===== config.mk =====
export PLATFORM = asap7
export DESIGN_NAME = key_seq_reader_flat
export DESIGN_NICKNAME = d
export VERILOG_FILES = /design/src/rtl/key_seq_reader_if.sv /design/src/rtl/key_seq_reader.sv /design/src/flat_wrapper.sv
export SDC_FILE = /design/constraint.sdc
export NUM_CORES = 1
export LEC_CHECK = 0
export CAP_MARGIN = 25
export CORE_UTILIZATION = 50
export CORNER = TC
export DETAILED_ROUTE_END_ITERATION = 16
export DONT_BUFFER_PORTS = 1
export PLACE_DENSITY = 0.68
export SYNTH_ARGS = -nofsm -noshare
export SYNTH_HDL_FRONTEND = slang
export SYNTH_SLANG_ARGS = --single-unit
export TNS_END_PERCENT = 1

===== constraint.sdc =====
# times in ps, capacitances in fF
create_clock -name clk -period 700 [get_ports clk]
set_input_delay 35 -clock clk [delete_from_list [all_inputs] [get_ports clk]]
set_output_delay 35 -clock clk [all_outputs]
set_load 5 [all_outputs]

===== src/rtl/key_seq_reader_if.sv =====
// rtl/key_seq_reader_if.sv - board bus signals between the key sequencer and the security PAL
interface key_seq_reader_if;
  logic        bus_req;
  logic        bus_gnt;
  logic [13:0] ba;
  logic        br_w;
  logic        sser;
  logic        sdrd;
  logic        aux_rd;

  modport master (
    output bus_req, ba, br_w, sser,
    input  bus_gnt, sdrd, aux_rd
  );

  modport slave (
    input  bus_req, ba, br_w, sser,
    output bus_gnt, sdrd, aux_rd
  );
endinterface


===== src/rtl/key_seq_reader.sv =====
// rtl/key_seq_reader.sv - walks the key PAL read-state machine and collects its {aux,sdrd} replies
module key_seq_reader #(
  parameter int                   SEQ_LEN     = 8,
  parameter logic [4*SEQ_LEN-1:0] SEQ_NIBBLES = '0,
  parameter int                   STROBE_CYC  = 2,
  parameter int                   GNT_TIMEOUT = 255
) (
  input  logic                   clk,
  input  logic                   rst,
  input  logic                   start,
  input  logic                   abort,
  output logic                   busy,
  output logic                   done,
  output logic                   timeout,
  output logic [2*SEQ_LEN-1:0]   response,
  key_seq_reader_if.master       bus
);

  localparam int STEP_W = (SEQ_LEN > 1) ? $clog2(SEQ_LEN) : 1;
  localparam int SCNT_W = (STROBE_CYC > 1) ? $clog2(STROBE_CYC) : 1;
  localparam int WCNT_W = (GNT_TIMEOUT > 1) ? $clog2(GNT_TIMEOUT) : 1;

  localparam logic [STEP_W-1:0] STEP_LAST = STEP_W'(SEQ_LEN - 1);
  localparam logic [SCNT_W-1:0] SCNT_LAST = SCNT_W'(STROBE_CYC - 1);
  localparam logic [WCNT_W-1:0] WCNT_LAST = WCNT_W'(GNT_TIMEOUT - 1);

  localparam logic [2:0] S_IDLE    = 3'd0;
  localparam logic [2:0] S_REQ     = 3'd1;
  localparam logic [2:0] S_SETUP   = 3'd2;
  localparam logic [2:0] S_STROBE  = 3'd3;
  localparam logic [2:0] S_RECOVER = 3'd4;
  localparam logic [2:0] S_DONE    = 3'd5;

  logic [2:0]             state, state_n;
  logic [STEP_W-1:0]      step, step_n;
  logic [SCNT_W-1:0]      scnt, scnt_n;
  logic [WCNT_W-1:0]      wcnt, wcnt_n;
  logic                   timeout_n;
  logic [2*SEQ_LEN-1:0]   resp_n;
  logic [4*SEQ_LEN-1:0]   nib_shift;
  logic                   in_window;
  logic [13:0]            ba_n;
  logic                   bus_req_q;
  logic                   sser_q;
  logic [13:0]            ba_q;

  always_comb begin
    state_n   = state;
    step_n    = step;
    scnt_n    = scnt;
    wcnt_n    = wcnt;
    timeout_n = timeout;
    resp_n    = response;

    if (abort && state != S_IDLE) begin
      state_n = S_IDLE;
    end else begin
      case (state)
        S_IDLE: begin
          if (start && !abort) begin
            resp_n    = '0;
            timeout_n = 1'b0;
            step_n    = '0;
            wcnt_n    = '0;
            state_n   = S_REQ;
          end
        end
        S_REQ: begin
          if (bus.bus_gnt) begin
            state_n = S_SETUP;
          end else if (wcnt == WCNT_LAST) begin
            timeout_n = 1'b1;
            state_n   = S_IDLE;
          end else begin
            wcnt_n = wcnt + 1'b1;
          end
        end
        S_SETUP: begin
          // Grant is only checked here; once the strobe starts the read is finished regardless.
          if (bus.bus_gnt) begin
            scnt_n  = '0;
            state_n = S_STROBE;
          end else begin
            wcnt_n  = '0;
            state_n = S_REQ;
          end
        end
        S_STROBE: begin
          if (scnt == SCNT_LAST) begin
            resp_n[{step, 1'b0} +: 2] = {bus.aux_rd, bus.sdrd};
            state_n = S_RECOVER;
          end else begin
            scnt_n = scnt + 1'b1;
          end
        end
        S_RECOVER: begin
          if (step == STEP_LAST) begin
            state_n = S_DONE;
          end else begin
            step_n  = step + 1'b1;
            state_n = S_SETUP;
          end
        end
        S_DONE:  state_n = S_IDLE;
        default: state_n = S_IDLE;
      endcase
    end

    // Bus outputs are registered from the next state so they change cleanly on the edge.
    nib_shift = SEQ_NIBBLES >> {step_n, 2'b00};
    in_window = (state_n == S_SETUP) || (state_n == S_STROBE) || (state_n == S_RECOVER);
    ba_n      = in_window ? {2'b01, 4'b0000, nib_shift[3:0], 4'b0000} : 14'h0000;
  end

  always_ff @(posedge clk or posedge rst) begin
    if (rst) begin
      state     <= S_IDLE;
      step      <= '0;
      scnt      <= '0;
      wcnt      <= '0;
      timeout   <= 1'b0;
      response  <= '0;
      busy      <= 1'b0;
      done      <= 1'b0;
      bus_req_q <= 1'b0;
      sser_q    <= 1'b1;
      ba_q      <= 14'h0000;
    end else begin
      state     <= state_n;
      step      <= step_n;
      scnt      <= scnt_n;
      wcnt      <= wcnt_n;
      timeout   <= timeout_n;
      response  <= resp_n;
      busy      <= (state_n != S_IDLE);
      done      <= (state_n == S_DONE);
      bus_req_q <= in_window || (state_n == S_REQ);
      sser_q    <= (state_n != S_STROBE);
      ba_q      <= ba_n;
    end
  end

  assign bus.bus_req = bus_req_q;
  assign bus.sser    = sser_q;
  assign bus.ba      = ba_q;
  assign bus.br_w    = 1'b1;

endmodule


===== src/flat_wrapper.sv =====
// flat-port wrapper written by rule: the top's interface ports become plain ports
module key_seq_reader_flat 
#(
  parameter int                   SEQ_LEN     = 8,
  parameter logic [4*SEQ_LEN-1:0] SEQ_NIBBLES = '0,
  parameter int                   STROBE_CYC  = 2,
  parameter int                   GNT_TIMEOUT = 255
)
  (clk, rst, start, abort, busy, done, timeout, response, bus_bus_req, bus_ba, bus_br_w, bus_sser, bus_bus_gnt, bus_sdrd, bus_aux_rd);
  key_seq_reader_if bus_i ();
  input  logic clk;
  input  logic rst;
  input  logic start;
  input  logic abort;
  output logic busy;
  output logic done;
  output logic timeout;
  output logic [2*SEQ_LEN-1:0] response;
  output wire logic [$bits(bus_i.bus_req)-1:0] bus_bus_req;
  output wire logic [$bits(bus_i.ba)-1:0] bus_ba;
  output wire logic [$bits(bus_i.br_w)-1:0] bus_br_w;
  output wire logic [$bits(bus_i.sser)-1:0] bus_sser;
  input wire logic [$bits(bus_i.bus_gnt)-1:0] bus_bus_gnt;
  input wire logic [$bits(bus_i.sdrd)-1:0] bus_sdrd;
  input wire logic [$bits(bus_i.aux_rd)-1:0] bus_aux_rd;
  assign bus_bus_req = bus_i.bus_req;
  assign bus_ba = bus_i.ba;
  assign bus_br_w = bus_i.br_w;
  assign bus_sser = bus_i.sser;
  assign bus_i.bus_gnt = bus_bus_gnt;
  assign bus_i.sdrd = bus_sdrd;
  assign bus_i.aux_rd = bus_aux_rd;
  key_seq_reader #(.SEQ_LEN(SEQ_LEN), .SEQ_NIBBLES(SEQ_NIBBLES), .STROBE_CYC(STROBE_CYC), .GNT_TIMEOUT(GNT_TIMEOUT)) u_core (.clk(clk), .rst(rst), .start(start), .abort(abort), .busy(busy), .done(done), .timeout(timeout), .response(response), .bus(bus_i));
endmodule

==> results.tsv <==
stage	metric	value	unit
layout	syn2layout_area_growth	9.63	%
layout	nets	295	
timing	fin_crit_sh	48.2	%
detailed_routing	vias	2123	
critical_path	max_stage_delay	82	ps
layout	n_fill_cell	342	
cts	cts.sinks	37	
cts	cts_max_path_buffers	2	
critical_path	endpoint_kind	flip-flop	
layout	utilization	56.1	%
timing	rsz0062_at_grt	false	
grt	grt.m4_usage	2.83	%
layout	n_antenna_cell	0	
detailed_routing	postRouteAntennaNets	0	
layout	fin_cells	346	
critical_path	cpMostUsedCell	AND3x1	
critical_path	path_cells	INVx1 > AND3x1 > AND3x1 > OR3x2 > NAND2x2 > AOI21x1	
floorplan	start_util	51.1	%
pwr	p_per_area	6150	mW/mm²
grt	grt_pass1_vias	1949	
timing	tightest_slew	118	ps
critical_path	worst_ep_required_time	733	ps
timing	fmax	2960	MHz
detailed_routing	wirelength_m2	213	µm
grt	gr-total-overflow	0	
layout	multiInputGateArea	13.9	µm²
placed_design	dp_cells	333	
synthesis	ys_seq_area_share	44.1	%
placed_design	dp_hpwl	411	µm
synthesis	synth_cell_types	31	
synthesis	synthCells	249	
placed_design	post_dp_cell_area	33.8	µm²
grt	grt_max_degree	38	
cts	insertion_delay	52	ps
floorplan	die_w	9.97	µm
timing	setup_viol	0	
pwr	power	0.000214	W
timing	maxSlewViolCount	0	
cts	cts_buffers	5	
floorplan	row_count	29	
grt	grt_util_all_layers	7.13	%
layout	drive_gt1_share	16.0	%
floorplan	die_h	9.97	µm
status	outcome	finished clean	
synthesis	ys_warn_count	1	
critical_path	worstSetupPathType	flip-flop to flip-flop	
floorplan	core	62.2	µm²
critical_path	crit_slowest_cell	DFFASRHQNx1	
placed_design	portBuffers	0	
detailed_routing	dr.pass1.iters	4	
grt	m3_usage	12.8	%
detailed_routing	viasPerCell	6.14	
detailed_routing	drtIter0Drc	36	
synthesis	async_flop_share	100	%
grt	busiest_layer	M2	
cts	ctsHtreeMaxLevel	2	
timing	max_slew_margin	63.0	%
detailed_routing	m3_length	242	µm
cts	cts.clk_slew.worst_paths	31	ps
timing	fin_crit	338	ps
layout	design_area	34.8	µm²
detailed_routing	routed-wl-m4	67	µm
detailed_routing	wl_per_cell	1.59	µm
pwr	p_leak	22.8	nW
cts	cts_tree	built	
hold_path	min_path_type	input port to flip-flop	
timing	final.setup_skew	4.24	ps
floorplan	ioPinCount	43	
grt	grt_use_m2	16.9	%
floorplan	die-area	99.5	µm²
job	max_cap_violations	0	
cts	cts-root-buf	BUFx2	
synthesis	syn_avg_cell_area	0.128	µm²
timing	hold_violations	0	
synthesis	synth_flop_cell	DFFASRHQNx1	
detailed_routing	wl	550	µm
critical_path	path_max_fanout	12	
cts	post_cts_resized	0	
pwr	vdd_drop_max	1.66	mV
synthesis	yosys_register_bits	37	
placed_design	gp_congestion	0.499	
critical_path	arrival	370	ps
critical_path	reg2reg_slack	362	ps
synthesis	syn-cell-area	31.8	µm²
timing	setup_tns	0	ps
grt	grt_pass1_wl	915	µm
critical_path	startpoint_type	flip-flop	
detailed_routing	drc_errors	0	
layout	final-seq-area	14.0	µm²
## report_power, final
group          switching, W  total [W]  internal [W]  leakage, nW
logic             0.0000672   0.000111     0.0000442         16.7
registers         0.0000138  0.0000703     0.0000565         5.49
clock network     0.0000191  0.0000325     0.0000135        0.648
total              0.000100   0.000214      0.000114         22.8
## cell usage after synthesis, drive strengths merged, types with 3 or more instances
cell type	instances	area, µm²
OAI21	7	0.816
AND4	9	0.919
NAND2	14	1.28
OA21	13	1.33
AO21	25	2.19
OR3	10	0.889
NOR2	18	1.57
AOI21	3	0.350
BUF	24	1.91
OR4	4	0.408
DFFASRHQN	37	14.0
INV	43	1.88
OR2	4	0.350
OAI22	4	0.583
AND3	14	1.22
AND2	10	0.933
## cells in the final DEF (no fill, tap or decap), drive strengths merged
cell	netlist	routed
AND2	10	10
AND3	14	14
AND4	9	9
AND5	1	1
AO21	25	25
AO22	1	1
AO32	1	1
AOI21	3	3
BUF	24	14
DFFASRHQN	37	37
INV	43	43
MAJ	1	1
NAND2	14	14
NOR2	18	18
NOR3	1	1
OA21	13	13
OA211	1	1
OA22	1	1
OAI21	7	7
OAI22	4	4
OR2	4	4
OR3	10	10
OR4	4	4
OR5	1	1
TIEHI	1	38
TIELO	1	13
## worst max-delay path: cells and delay by family (launching register included)
kind            cells  cell delay (ps)
simple gates        4              174
flops               1               82
buf+inv             1               41
compound gates      1               18
## metal layers
metal  share of wire (%)  up-vias
M1                     -      826
M2                    39     1141
M3                    44      130
M4                    12       26
M5                   4.7        0
M6                     0        0
M7                     0        -
## metrics by stage
stage               setup slack (ps)  hold slack (ps)
floorplan                        387             42.9
global placement                 366             43.4
detailed placement               363             43.6
CTS                              362           0.0487
global route                     349             5.44
finish                           362             8.21
## sequential cells by signal, summed over array words and instances (netlist names)
| signal | flops |
|---|---|
| u_core.timeout | 1 |
| u_core.state | 3 |
| u_core.step | 3 |
| u_core.busy | 1 |
| u_core.bus.bus_req | 1 |
| u_core.bus.ba | 1 |
| u_core.bus.sser | 1 |
| u_core.done | 1 |
| u_core.wcnt | 8 |
| u_core.response | 16 |
| u_core.scnt | 1 |
## layout make-up
cell class                 count  share of cell area, %
inverter                      43                   5.40
timing repair buffer           7                   1.51
tap                           58                   4.85
tie                           51                   6.40
sequential                    37                   40.3
multi-input combinational    143                   39.8
clock buffer                   7                   1.76
## final timing paths
check                                        endpoint  cells after the start                       start
min in group asynchronous       u_core.done$_DFF_PP0_                      3                         rst
hold reg to reg            u_core.timeout$_DFFE_PP0P_                      1  u_core.timeout$_DFFE_PP0P_
hold / removal             u_core.step[0]$_DFFE_PP0P_                      3                       abort
setup / recovery           u_core.wcnt[0]$_DFFE_PP0P_                      6   u_core.state[0]$_DFF_PP0_
max in group asynchronous   u_core.bus.sser$_DFF_PP1_                      3                         rst
setup reg to reg           u_core.wcnt[0]$_DFFE_PP0P_                      6   u_core.state[0]$_DFF_PP0_
## logic make-up after synthesis
group	after synthesis	share of synthesized area [%]
AND/OR/NAND/NOR	86	25.1
other	2	0.275
AO/OA/AOI/OAI	56	18.2
adder cells (fa/ha/maj)	1	0.413
buffers and inverters	67	11.9
flip-flops	37	44.1
## repair_timing
item	in CTS	in global routing
setup buffers	0	0
endpoints found under the hold margin	2	14
hold buffers	4	2
No activity file was read; power rests on OpenSTA's default activity.
